--- config.mk ---
export PLATFORM = ihp-sg13g2
export DESIGN_NAME = repeated_add_multiplier
export DESIGN_NICKNAME = d
export VERILOG_FILES = /design/src/rtl/repeated_add_multiplier.sv
export SDC_FILE = /design/constraint.sdc
export NUM_CORES = 1
export LEC_CHECK = 0
export BUFFER_PORTS_ARGS = -buffer_cell sg13g2_buf_2
export CORE_MARGIN = 17
export CORE_UTILIZATION = 31
export DETAILED_ROUTE_END_ITERATION = 10
export HOLD_SLACK_MARGIN = 0.02
export PLACE_DENSITY_LB_ADDON = 0.1
export SKIP_CTS_REPAIR_TIMING = 1
export SYNTH_ARGS = -nofsm -noshare
export SYNTH_HDL_FRONTEND = slang
export SYNTH_SLANG_ARGS = --single-unit
--- constraint.sdc ---
create_clock -name clk -period 2.75 [get_ports clk]
set_clock_uncertainty 0.1 [all_clocks]
set_input_delay 0.1375 -clock clk [delete_from_list [all_inputs] [get_ports clk]]
set_output_delay 0.1375 -clock clk [all_outputs]
set_load 0.01 [all_outputs]
--- src/rtl/repeated_add_multiplier.sv ---
// repeated_add_multiplier: unsigned sequential multiplier. The multiplicand and
// multiplier arrive one cycle apart on data_in; the product is built by adding
// the multiplicand into an accumulator once per unit of the multiplier while
// the multiplier counts down to zero.
//
// Handshake: start is a level request sampled only in IDLE. done is high for
// as long as the controller sits in DONE, and product is valid only then.
// DONE is left only when start is seen low, so every new operation needs
// start to fall and then rise again. Nothing but rst aborts a running
// operation.
module repeated_add_multiplier #(
  parameter int WIDTH = 16
) (
  input  logic             clk,
  input  logic             rst,
  input  logic             start,
  input  logic [WIDTH-1:0] data_in,
  output logic [WIDTH-1:0] product,
  output logic             done,
  output logic [2:0]       dbg_state
);

  typedef enum logic [2:0] {
    S_IDLE   = 3'd0,
    S_LOAD_A = 3'd1,
    S_LOAD_B = 3'd2,
    S_ACC    = 3'd3,
    S_DONE   = 3'd4
  } state_t;

  state_t           r_state;
  logic [WIDTH-1:0] r_a;
  logic [WIDTH-1:0] r_b;
  logic [WIDTH-1:0] r_p;
  logic             r_done;
  logic             w_eqz;

  // Down-counter exhausted: accumulation is complete.
  assign w_eqz = (r_b == '0);

  // Controller and datapath in one block; done is registered so that it is
  // high exactly while the state is DONE.
  always_ff @(posedge clk) begin
    if (rst) begin
      r_state <= S_IDLE;
      r_a     <= '0;
      r_b     <= '0;
      r_p     <= '0;
      r_done  <= 1'b0;
    end else begin
      case (r_state)
        S_IDLE: begin
          r_done <= 1'b0;
          if (start) begin
            r_state <= S_LOAD_A;
          end
        end
        S_LOAD_A: begin
          r_a     <= data_in;
          r_state <= S_LOAD_B;
        end
        S_LOAD_B: begin
          r_b     <= data_in;
          r_p     <= '0;
          r_state <= S_ACC;
        end
        S_ACC: begin
          if (!w_eqz) begin
            // Wraps modulo 2^WIDTH; overflow is silently discarded.
            r_p <= r_p + r_a;
            r_b <= r_b - 1'b1;
          end else begin
            r_state <= S_DONE;
            r_done  <= 1'b1;
          end
        end
        S_DONE: begin
          if (!start) begin
            r_state <= S_IDLE;
            r_done  <= 1'b0;
          end
        end
        default: begin
          r_state <= S_IDLE;
          r_done  <= 1'b0;
        end
      endcase
    end
  end

  assign product   = r_p;
  assign done      = r_done;
  assign dbg_state = r_state;

endmodule

Word level (Yosys, flattened, before mapping)
Cells that the tools add are included.
W data, S select, Z words.
{"block": "classes", "eq_ne": 8, "mux": 11, "reduce_logical": 7, "bitwise_logic": 1, "add_sub_neg": 2}
{"cell": "$pmux W16 S2", "count": 2}
{"cell": "$mux W16", "count": 2}
{"cell": "$add A16 B16 Y16", "count": 1}
{"cell": "$logic_not A16 Y1", "count": 1}
{"cell": "$sub A16 B1 Y16 const B", "count": 1}
{"cell": "$pmux W3 S5", "count": 1}
{"cell": "$mux W3", "count": 3}
{"cell": "$ne A2 B2 Y1 const B", "count": 4}
{"cell": "$eq A3 B2 Y1 const B", "count": 2}
{"cell": "$reduce_and A3 Y1", "count": 2}
{"cell": "$eq A3 B1 Y1 const B", "count": 1}
{"cell": "$eq A3 B3 Y1 const B", "count": 1}
{"cell": "$logic_not A3 Y1", "count": 1}
{"cell": "$pmux W1 S3", "count": 1}
{"cell": "$mux W1", "count": 2}
{"cell": "$reduce_and A2 Y1", "count": 1}
{"cell": "$reduce_bool A2 Y1", "count": 1}
{"cell": "$reduce_or A2 Y1", "count": 1}
{"cell": "$not A1 Y1", "count": 1}
{"block": "totals", "out_inout_bits": 20, "regBits": 52, "elab_cells": 34}

Longest topological paths before layout
Gate-level depths: netlist of run 1.
{"block": "depth", "depth_word": 4, "depth_mapped": 13, "depth_no_buf": 11}

Least setup slack after synthesis of run 1
No wires, ideal clock.
{"block": "synth_timing", "kind": "reg2reg", "startpoint": "reg r_b[0]", "endpoint": "reg r_b[14]", "n_path_buf": 2, "setup_ns": 0.122, "t_arrival_ns": 1.679, "slack_ns": 0.849, "synth_period_minus_slack_ns": 1.901, "stages_incl_launch_ff": 14, "path_cell_list": "dfrbpq_1 > or4_1 > nor4_2 > nand2b_2 > nor4_2 > nor2b_2 > nand2b_2 > nor3_2 > a21o_2 > buf_8 > buf_16 > a21o_1 > a22oi_1 > nor2_1"}
{"block": "synth_between", "elab_chain_len": 3}
{"item": "start: declaration", "line_no": "33", "source": "logic [WIDTH-1:0] r_b;"}
{"item": "start signal: assignment", "line_no": "63", "source": "r_b <= data_in;"}
{"item": "start signal: assignment", "line_no": "71", "source": "r_b <= r_b - 1'b1;"}
{"item": "$sub A16 B1 Y16 or $logic_not A16 Y1 (tied branches)", "line_no": "71, 39"}
{"item": "$mux W16 or $ne A2 B2 Y1 (tied branches)"}
{"item": "$pmux W16 S2 or $reduce_and A2 Y1 (tied branches)"}
Several ways; a longest one is shown, not always the timed one. The select of a mux whose other input is x is not followed.
A chain may end at the register's enable or synchronous reset.

Worst setup path in the final report of run 1
{"block": "layout_timing", "startpoint": "reg r_b[0]", "endpoint": "reg r_b[1]"}
The elaborated chain is that of the path after synthesis.

==> results.md, run 1 <==
* CTS tree: done
* Die width at between 150 and 200 µm
* Largest driver fanout on the critical path at 8
* Seq/Total Area, Yosys at between 40% and 50%
* Die area at roughly 0.030 mm²
* First-pass GRT wire length at around 19,000 µm
* Delay-heaviest family, CP: simple AND/OR/NAND/NOR gates
* Clk slew on worst S/H paths at 30 ps
* Post-DP Area at around 0.0067 mm²
* Synth cell types at 37
* DRT Wirelength at around 12,000 µm
* Worst VDD drop at 1.88 mV
* Ys Warns at 1
* Minimum clock period at ~2300 ps
* Post-route DRC at 0
* Placer Congestion at approximately 0.47
* Critical path data required time at roughly 2700 ps
* Vias per cell at 5.79
* GRT Residual Overflow at 0
* FF-to-FF Start: r_b[0]$_SDFFE_PP0P_
* Kind of critical path: reg -> reg
* Metal3 Routed Length at ~5600 µm
* Max-cap violation count at 0
* DR vias at ~3,100
* Static leakage at 0.758 µW
* Arrival time worst endpoint at roughly 2300 ps
* Syn avg cell area at 14.4 µm²
* Num CTS Buffers at 9
* Worst rel slew slack at a little over four fifths
* Clock tree buffer depth at 2
* Mapped Area at 0.00603 mm²
* Area of the core at 0.0189 mm²
* Worst-Margin Slew at about 380 ps
* Rows at 36
* Finished Cell Area at 0.00696 mm²
* Slew Viols, Final at 0
* Max H-tree Level at 3
* Comb power frac at between 20% and 30%
* Switching pwr at around 510 µW
* DR iter-0 viols at between 100 and 150
* Int Power at about 1500 µW
* Hold_ws at between 30 and 40 ps
* Part of the power in registers at about 57%
* TNS Setup at 0 ps
* Wire length per cell at 22.8 µm
* Layout cell share with drive strength beyond 1 at 10.7%
* TAP cells at 0
* Drt pass-1 iters at 6
* Unrepaired setup endpoints after global routing: no
* Worst skew pair latency at ~180 ps
* CP startpoint: r_b[0]$_SDFFE_PP0P_
* Critical path buffer and inverter count at 1
* Metal2 WL at approximately 6300 µm
* Die H at about 170 µm
* Vias in the first global route at about 3,100
* Metal4 WL post-DR at a little under 200 µm
* Root Buffer Master: buf_8
* HP Class: in -> reg
* Worst-path cell chain: or4_1, nor4_2, nand2b_2, nor4_2, nor2b_2, nand2b_2, nor3_2, a21o_2, buf_1, a21o_1, a22oi_1, nor2_1
* Hold Vio Cnt, Final at 0
* Initial antenna violation count at 0
* Max-fanout violation count at 0
* CP endpoint kind: flop
* Total Nets Final at between 500 and 600
* Final setup viols at 0
* IO Port Bufs at 38
* Fmax at 0.433 GHz
* Clock share of power at 21.9%
* GRT Util Overall at under 10%
* Largest net degree at the start of global routing at 9
* Crit share post-route at a little over four fifths
* CP max stage cell: or4_1
* Antenna cell count at 0
* Clock sink count at 52
* Startpoint class of the critical path: flop
* Io pins at 39
* Power per cell area at a little under 300 mW/mm²
* Outcome: completed
* #FFs+latches synth at 52
* Final ANT Viol Nets at 0
* HP Start: data_in[7]
* Switch share at between 20% and 30%
* CP peak stage delay at 260 ps
* Synthesis-to-finish area growth at 15.4%
* Gate count after technology mapping at 420
* Initial Util at 31.9%
* Placed wire-length estimate at ~9600 µm
-- cells in the final DEF (no fill, tap or decap), types with 2 or more instances in the layout --
master    synthesis  layout
buf_8             2       9
nor4_1            4       4
and3_1            3       3
or4_1             3       3
xor2_1           10      10
a21oi_1          45      45
xnor2_1           6       6
nor2b_1           3       3
buf_2             4      38
nand2b_2          3       3
and2_1            4       4
nor4_2            2       2
nand2b_1          2       2
or2_1             4       4
a221oi_1          2       2
nand4_1           6       6
inv_1            17      21
a21o_1           13      13
tiehi             1      52
nor2_1           49      49
buf_1            16      33
nand3_1          17      17
nand2_1          63      63
mux2_1            7       7
nor3_1           12      12
a22oi_1          21      21
dfrbpq_1         52      52
o21ai_1          40      40
-- flip-flops by register name, summed over array words and instances (netlist names) --
name       count
dbg_state      3
r_a           16
done           1
product       16
r_b           16
-- final cells by class --
type,instances,area [µm²]
fillers,1281,11900
multi-input cells,326,3120
flip-flops and latches,52,2550
repair buffers,71,584
tie cells,52,377
clock buffers,9,212
inverters,17,92.5
clock inverters,4,21.8
-- cells by family (layout without fill, tap and decap cells) --
| kind of cell | count (synthesis) | count (layout) | synth area share [%] |
|---|---|---|---|
| AO/OA/AOI/OAI | 123 | 123 | 20.3 |
| multiplexers | 7 | 7 | 2.11 |
| AND/OR/NAND/NOR | 180 | 180 | 25.5 |
| XOR/XNOR | 16 | 16 | 3.85 |
| flip-flops | 52 | 52 | 42.3 |
| buffers and inverters | 41 | 101 | 5.84 |
| other | 1 | 52 | 0.120 |
-- power by group through the flow --
stage / registers [µW] / clock network [µW] / logic, µW
5_1_grt: 1170 / 499 / 478
2_1_floorplan: 1160 / 0 / 355
6_report: 1160 / 446 / 425
3_3_place_gp: 1170 / 0 / 420
3_5_place_dp: 1170 / 0 / 423
4_1_cts: 1160 / 469 / 425
-- metal layers --
metal   up-vias  share of wire, %  track usage (%)
Metal1     1673                 -                -
Metal2     1367                52             13.5
Metal3       34                46             9.15
Metal4        0               1.6                0
Metal5        -                 0                0
-- stage by stage --
stage	util [%]	total power (µW)	cells	setup WS, ps
after detailed placement	35.6	1600	518	489
after global placement	35.6	1590	518	542
after floorplan	-	1510	471	849
final	36.9	2030	531	443
after global routing	36.9	2150	531	220
after CTS	36.9	2060	531	470
-- final timing paths --
| path | to | cells past startpoint | slack, ps |
|---|---|---|---|
| max | r_b[1]$_SDFFE_PP0P_ | 12 | 440 |
| min | r_a[7]$_SDFFE_PP0P_ | 3 | 40 |
| min reg2reg | r_b[13]$_SDFFE_PP0P_ | 2 | 210 |
| max reg2reg | r_b[1]$_SDFFE_PP0P_ | 12 | 440 |
-- cells in the mapped netlist --
cell type	number	area share, %
a21oi_2	1	0.24
a22oi_1	21	3.8
or4_1	3	0.72
nor3_1	12	1.8
buf_4	1	0.24
buf_2	4	0.60
nor2b_1	3	0.45
a21oi_1	45	6.8
and4_1	1	0.24
nor3_2	1	0.27
nor2_2	1	0.18
nor4_1	4	0.72
or2_1	4	0.60
and2_1	4	0.60
and3_1	3	0.63
nand2b_1	2	0.30
nor4_2	2	0.72
nand2b_2	3	0.72
a21o_2	1	0.24
nor2_1	49	5.9
nand2_1	63	7.6
dfrbpq_1	52	42
o21ai_1	40	6.0
tiehi	1	0.12
xor2_1	10	2.4
buf_8	2	0.78
a21o_1	13	2.7
inv_1	17	1.5
nor2b_2	1	0.21
or3_1	1	0.21
nand3_1	17	2.6
buf_16	1	0.75
buf_1	16	1.9
mux2_1	7	2.1
nand4_1	6	1.1
xnor2_1	6	1.4
a221oi_1	2	0.48
-- worst reg2reg max path, stage delays in order (launching register included) --
cell and delay [ps]:
dfrbpq_1 220, or4_1 260, nor4_2 160, nand2b_2 140, nor4_2 180, nor2b_2 170, nand2b_2 90, nor3_2 180
a21o_2 230, buf_1 220, a21o_1 130, a22oi_1 60, nor2_1 60
(Power assumes the default switching activity.)
==> run 2: changes to the inputs <==
Clock period 2.75 ns to 2.2 ns, I/O delays scaled along.
==> results.md, run 2 (synthesis gave the netlist of run 1 again) <==
* Wire length per cell at 22.3 µm (was 22.8 µm)
* Max-fanout violation count at 0 (unchanged)
* Critical path buffer and inverter count at 2 (was 1)
* CTS tree: done (unchanged)
* Die area at 0.0301 mm² (unchanged)
* Static leakage at 0.752 µW (was 0.758 µW)
* Root Buffer Master: buf_8 (unchanged)
* Drt pass-1 iters at 4 (was 6)
* Delay-heaviest family, CP: simple AND/OR/NAND/NOR gates (unchanged)
* Post-route DRC at 0 (unchanged)
* Kind of critical path: reg -> reg (unchanged)
* Vias per cell at 5.75 (was 5.79)
* R2r setup slk at 140 ps (was 440 ps)
* Io pins at 39 (unchanged)
* Minimum clock period at 2060 ps (was 2310 ps)
* Finished Cell Area at 0.00719 mm² (was 0.00696 mm²)
* Slew Viols, Final at 0 (unchanged)
* Clock sink count at 52 (unchanged)
* Commonest non-fill, non-tap cell in the layout: nand2_1 (unchanged)
* TNS Setup at 0 ps (unchanged)
* Die H at 173 µm (unchanged)
* Unrepaired setup endpoints after global routing: no (unchanged)
* Layout cell share with drive strength beyond 1 at 12.2% (was 10.7%)
* Max-cap violation count at 0 (unchanged)
* Total Nets Final at 566 (was 548)
* TAP cells at 0 (unchanged)
* DR iter-0 viols at 123 (was 113)
* Pwr Total at 2600 µW (was 2030 µW)
* Critical path data required time at 2150 ps (was 2700 ps)
* Largest driver fanout on the critical path at 7 (was 8)
* First-pass GRT wire length at 19,300 µm (was 19,400 µm)
* Worst-Margin Slew at 444 ps (was 378 ps)
* Vias in the first global route at 3,109 (was 3,116)
* DR vias at 3,157 (was 3,074)
* Worst skew pair latency at 180 ps (about the same)
* DP Cell Count at 521 (was 518)
* Clk slew on worst S/H paths at 30 ps (about the same)
* Initial antenna violation count at 0 (unchanged)
* CP endpoint kind: flop (unchanged)
* Worst-path cell chain: or4_1, nor4_2, nand2b_2, nor4_2, nor2b_2, nand2b_2, nor3_2, a21oi_2, buf_4, buf_1, o21ai_1, a22oi_1, nor2_1 (was or4_1, nor4_2, nand2b_2, nor4_2, nor2b_2, nand2b_2, nor3_2, a21o_2, buf_1, a21o_1, a22oi_1, nor2_1)
* Antenna cell count at 0 (unchanged)
* GRT Residual Overflow at 0 (unchanged)
* Rows at 36 (unchanged)
* Power per cell area at 362 mW/mm² (was 292 mW/mm²)
* Initial Util at 31.9% (unchanged)
* Placed wire-length estimate at 9610 µm (was 9560 µm)
* DRT Wirelength at 12,200 µm (was 12,100 µm)
* Largest net degree at the start of global routing at 9 (unchanged)
* Worst rel slew slack at 82.3% (was 84.9%)
* Max H-tree Level at 3 (unchanged)
* Area of the core at 0.0189 mm² (unchanged)
* HP Class: in -> reg (unchanged)
* Crit share post-route at 93.6% (was 83.9%)
* Arrival time worst endpoint at 2010 ps (was 2260 ps)
* Final ANT Viol Nets at 0 (unchanged)
* Die width at 173 µm (unchanged)
* IO Port Bufs at 38 (unchanged)
* Placer Congestion at 0.469 (was 0.472)
* Synthesis-to-finish area growth at 19.2% (was 15.4%)
* Fmax at 0.486 GHz (was 0.433 GHz)
* CP max stage cell: or4_1 (unchanged)
* GRT Util Overall at 5.50% (was 5.55%)
* Hold Vio Cnt, Final at 0 (unchanged)
* Commonest cells after routing, fill and taps aside: 63 x nand2_1, 52 x dfrbpq_1, 52 x tiehi, 49 x nor2_1, 45 x a21oi_1 (unchanged)
* Post-DP Area at 0.00676 mm² (was 0.00672 mm²)
* Clock tree buffer depth at 2 (unchanged)
* Startpoint class of the critical path: flop (unchanged)
* Final setup viols at 0 (unchanged)
* Final core occ at 38.1% (was 36.9%)
* Outcome: completed (unchanged)
* Worst VDD drop at 2.87 mV (was 1.88 mV)
* Fin cells at 549 (was 531)
* Num CTS Buffers at 9 (unchanged)
* CP peak stage delay at 250 ps (was 260 ps)
==> run 2: metrics by stage <==
stage	setup slack, ps	hold slack (ps)
finish	142	21.9
global route	6.32	20.1
CTS	36.0	-6.26
detailed placement	66.3	191
global placement	130	192
floorplan	299	116
==> run 2: worst paths after layout <==
| kind | from | to | depth (start not counted) |
|---|---|---|---|
| setup / recovery | r_b[3]$_SDFFE_PP0P_ | r_b[4]$_SDFFE_PP0P_ | 13 |
| setup reg to reg | r_b[3]$_SDFFE_PP0P_ | r_b[4]$_SDFFE_PP0P_ | 13 |
| hold / removal | data_in[8] | r_a[8]$_SDFFE_PP0P_ | 3 |
| hold reg to reg | done$_SDFFE_PP0P_ | done$_SDFFE_PP0P_ | 2 |
==> run 2: area by class of cell <==
| cell class | instances | area (µm²) |
|---|---|---|
| Tie cell | 52 | 377 |
| Fill cell | 1253 | 11700 |
| Sequential cell | 52 | 2550 |
| Timing Repair Buffer | 89 | 815 |
| Inverter | 17 | 92.5 |
| Multi-Input combinational cell | 326 | 3120 |
| Clock buffer | 9 | 212 |
| Clock inverter | 4 | 21.8 |
==> run 2: metal layers <==
metal	vias to the layer above	part of all wire [%]	routed length (µm)	global-route usage, %
Metal5	-	0	0	0
Metal4	0	1.4	172	0
Metal3	48	47	5760	9.49
Metal2	1399	51	6290	12.9
Metal1	1710	-	-	-
==> run 2: worst register-to-register path, stage delays in order, from the launching register on <==
cell      delay (ps)
dfrbpq_1         190
or4_1            250
nor4_2           170
nand2b_2          90
nor4_2           140
nor2b_2          160
nand2b_2          60
nor3_2           190
a21oi_2          110
buf_4            110
buf_1            130
o21ai_1           70
a22oi_1           80
nor2_1            80
==> run 2: where the power goes <==
part,internal [µW],switching [µW]
Sequential,1400,51.7
Combinational,253,346
Clock,307,248
Total,1960,646
==> run 3: changes to the inputs <==
Settings changed: ABC_AREA set to 1, CORE_UTILIZATION 31 to 40.
==> results.md, run 3 <==
* GRT Util Overall at 5.78% (was 5.50%)
* Post-route DRC at 0 (unchanged)
* Worst skew pair latency at 230 ps (was 180 ps)
* Yosys top cell by area: dfrbpq_1 (unchanged)
* Finished Cell Area at 0.00691 mm² (was 0.00719 mm²)
* Worst rel slew slack at 87.8% (was 82.3%)
* Arrival time worst endpoint at 2100 ps (was 2010 ps)
* R2r setup slk at 110 ps (was 140 ps)
* Final core occ at 51.8% (was 38.1%)
* Fin cells at 553 (was 549)
* Static leakage at 0.426 µW (was 0.752 µW)
* Layout cell share with drive strength beyond 1 at 13.4% (was 12.2%)
* Synthesis-to-finish area growth at 24.0% (was 19.2%)
* Ys Warns at 1 (unchanged)
* Antenna cell count at 0 (unchanged)
* Initial Util at 41.8% (was 31.9%)
* Die H at 152 µm (was 173 µm)
* Wire length per cell at 18.0 µm (was 22.3 µm)
* Total Nets Final at 570 (was 566)
* Final ANT Viol Nets at 0 (unchanged)
* Synth top area share at 45.7% (was 42.3%)
* Max-fanout violation count at 0 (unchanged)
* TAP cells at 0 (unchanged)
* Die area at 0.0231 mm² (was 0.0301 mm²)
* Clk slew on worst S/H paths at 50 ps (was 30 ps)
* GRT Residual Overflow at 0 (unchanged)
* Post-synthesis compound-gate area fraction at 19.1% (was 20.3%)
* DR iter-0 viols at 151 (was 123)
* Syn avg cell area at 13.5 µm² (was 14.4 µm²)
* Startpoint class of the critical path: flop (unchanged)
* Post-DP Area at 0.00631 mm² (was 0.00676 mm²)
* Critical path data required time at 2210 ps (was 2150 ps)
* Placer Congestion at 0.477 (was 0.469)
* Main combinational cell family by area after synthesis: simple AND/OR/NAND/NOR gates (unchanged)
* First-pass GRT wire length at 15,600 µm (was 19,300 µm)
* Mapped Area at 0.00557 mm² (was 0.00603 mm²)
* Worst VDD drop at 4.00 mV (was 2.87 mV)
* Mux cell area share after synthesis at 0% (was 2.11%)
* Unrepaired setup endpoints after global routing: yes (was no)
* Minimum clock period at 2090 ps (was 2060 ps)
* DRT Wirelength at 9960 µm (was 12,200 µm)
* Register area at 0.00255 mm² (about the same)
* Most numerous cell in the Yosys netlist: nand2_1 (unchanged)
* DP Cell Count at 506 (was 521)
* Largest net degree at the start of global routing at 9 (unchanged)
* Post-synth top cells: 78 x nand2_1, 62 x a21oi_1, 54 x o21ai_1 (was 63 x nand2_1, 52 x dfrbpq_1, 49 x nor2_1)
* Outcome: completed (unchanged)
* CTS tree: done (unchanged)
* Fmax at 0.478 GHz (was 0.486 GHz)
* Pwr Total at 3290 µW (was 2600 µW)
* Clock tree buffer depth at 2 (unchanged)
* Io pins at 39 (unchanged)
* Die width at 152 µm (was 173 µm)
* CP endpoint kind: flop (unchanged)
* IO Port Bufs at 38 (unchanged)
* Ys flop type: dfrbpq_1 (unchanged)
* #FFs+latches synth at 52 (unchanged)
* CP startpoint: r_b[1]$_SDFFE_PP0P_ (was r_b[3]$_SDFFE_PP0P_)
* Seq/Total Area, Yosys at 45.7% (was 42.3%)
* Crit path to: r_b[1]$_SDFFE_PP0P_ (was r_b[4]$_SDFFE_PP0P_)
* Rows at 30 (was 36)
* Clock sink count at 52 (unchanged)
* Commonest non-fill, non-tap cell in the layout: nand2_1 (unchanged)
* TNS Setup at 0 ps (unchanged)
* Final setup viols at 0 (unchanged)
* HP Class: in -> reg (unchanged)
* Num CTS Buffers at 9 (unchanged)
* Commonest cells after routing, fill and taps aside: 76 x nand2_1, 62 x a21oi_1, 54 x o21ai_1, 53 x inv_1, 52 x tiehi (was 63 x nand2_1, 52 x dfrbpq_1, 52 x tiehi, 49 x nor2_1, 45 x a21oi_1)
* Simple-Gate Fraction of Synth Area at 24.3% (was 25.5%)
* Synth cell types at 27 (was 37)
* Max-cap violation count at 0 (unchanged)
* Worst-case reg-to-reg path depth at 20 (was 13)
* Crit share post-route at 95.1% (was 93.6%)
* Vias per cell at 5.09 (was 5.75)
* Placed wire-length estimate at 7600 µm (was 9610 µm)
* Filler cell count at 815 (was 1,253)
* Vias in the first global route at 2,643 (was 3,109)
* Initial antenna violation count at 0 (unchanged)
* Drt pass-1 iters at 4 (unchanged)
* Hold Vio Cnt, Final at 0 (unchanged)
* Slew Viols, Final at 0 (unchanged)
* Reg-to-Reg End: r_b[1]$_SDFFE_PP0P_ (was r_b[4]$_SDFFE_PP0P_)
* DR vias at 2,816 (was 3,157)
* Area of the core at 0.0133 mm² (was 0.0189 mm²)
* Worst-Margin Slew at 305 ps (was 444 ps)
* FF-to-FF Start: r_b[1]$_SDFFE_PP0P_ (was r_b[3]$_SDFFE_PP0P_)
* Largest driver fanout on the critical path at 8 (was 7)
* Gate count after technology mapping at 411 (was 420)
* Synth area leaders: dfrbpq_1 46%, nand2_1 10%, a21oi_1 10% (was dfrbpq_1 42%, nand2_1 7.6%, a21oi_1 6.8%)
* Area of the multi-input gates at 0.00257 mm² (was 0.00312 mm²)
* Root Buffer Master: buf_4 (was buf_8)
* Max H-tree Level at 3 (unchanged)
* Power per cell area at 476 mW/mm² (was 362 mW/mm²)
* Xor and xnor fraction of the mapped netlist area at 2.61% (was 3.85%)
* Kind of critical path: reg -> reg (unchanged)
-- run 3: worst min-delay path by stage --
| stage | start | to | cells past startpoint |
|---|---|---|---|
| 6_report | rst | r_a[11]$_SDFFE_PP0P_ | 4 |
| 5_1_grt | rst | r_a[14]$_SDFFE_PP0P_ | 4 |
| 4_1_cts | data_in[1] | r_a[1]$_SDFFE_PP0P_ | 3 |
| 3_5_place_dp | r_a[12]$_SDFFE_PP0P_ | r_a[12]$_SDFFE_PP0P_ | 2 |
| 3_3_place_gp | r_a[12]$_SDFFE_PP0P_ | r_a[12]$_SDFFE_PP0P_ | 2 |
| 2_1_floorplan | data_in[15] | r_a[15]$_SDFFE_PP0P_ | 2 |
-- run 3: metal layers --
layer	track usage [%]	up-vias	share of wire (%)	wire length, µm
Metal5	0	-	0	0
Metal4	0	0	4.1	407
Metal3	9.32	58	43	4320
Metal2	14.4	1154	53	5230
Metal1	-	1604	-	-
-- run 3: area by class of cell --
type | instances | share of cell area [%]
Inverter | 50 | 4.02
Sequential cell | 52 | 36.9
Multi-Input combinational cell | 290 | 37.2
Timing Repair Buffer | 96 | 14.2
Clock buffer | 9 | 1.89
Tie cell | 52 | 5.46
Clock inverter | 4 | 0.315
-- run 3: cells by family (layout without fill, tap and decap cells) --
family,after synthesis,after routing
compound gates,117,117
xor+xnor,10,10
buf+inv,68,159
flops,52,52
other cells,1,52
simple gates,163,163
-- run 3: per-stage QoR --
step / worst slack [ps] / hold slack, ps
floorplan: 345 / 151
global placement: 175 / 193
CTS: 68.4 / -25.6
detailed placement: 81.7 / 193
finish: 109 / 71.4
global route: -55.8 / 79.8
-- run 3: where the power goes --
part / total (µW) / switching, µW / internal (µW)
Combinational: 1170 / 662 / 512
Sequential: 1740 / 124 / 1620
Clock: 372 / 214 / 157
Total: 3290 / 1000 / 2290
-- run 3: worst max-delay path, cell delays in order, from the launching register on --
cell and delay [ps]:
dfrbpq_2 220, nor3_2 130, nand2_2 80, nor2_2 70, nand2_2 70, nor2_2 70
nand2_2 70, nor2_2 80, nand2_2 80, nor2_2 100, nand2b_2 70, nor2_2 80
nand2b_2 60, nor2_2 80, nand2_2 50, nand2_2 70, nand2_2 130, buf_8 120
buf_4 90, o21ai_1 110, a21oi_1 60
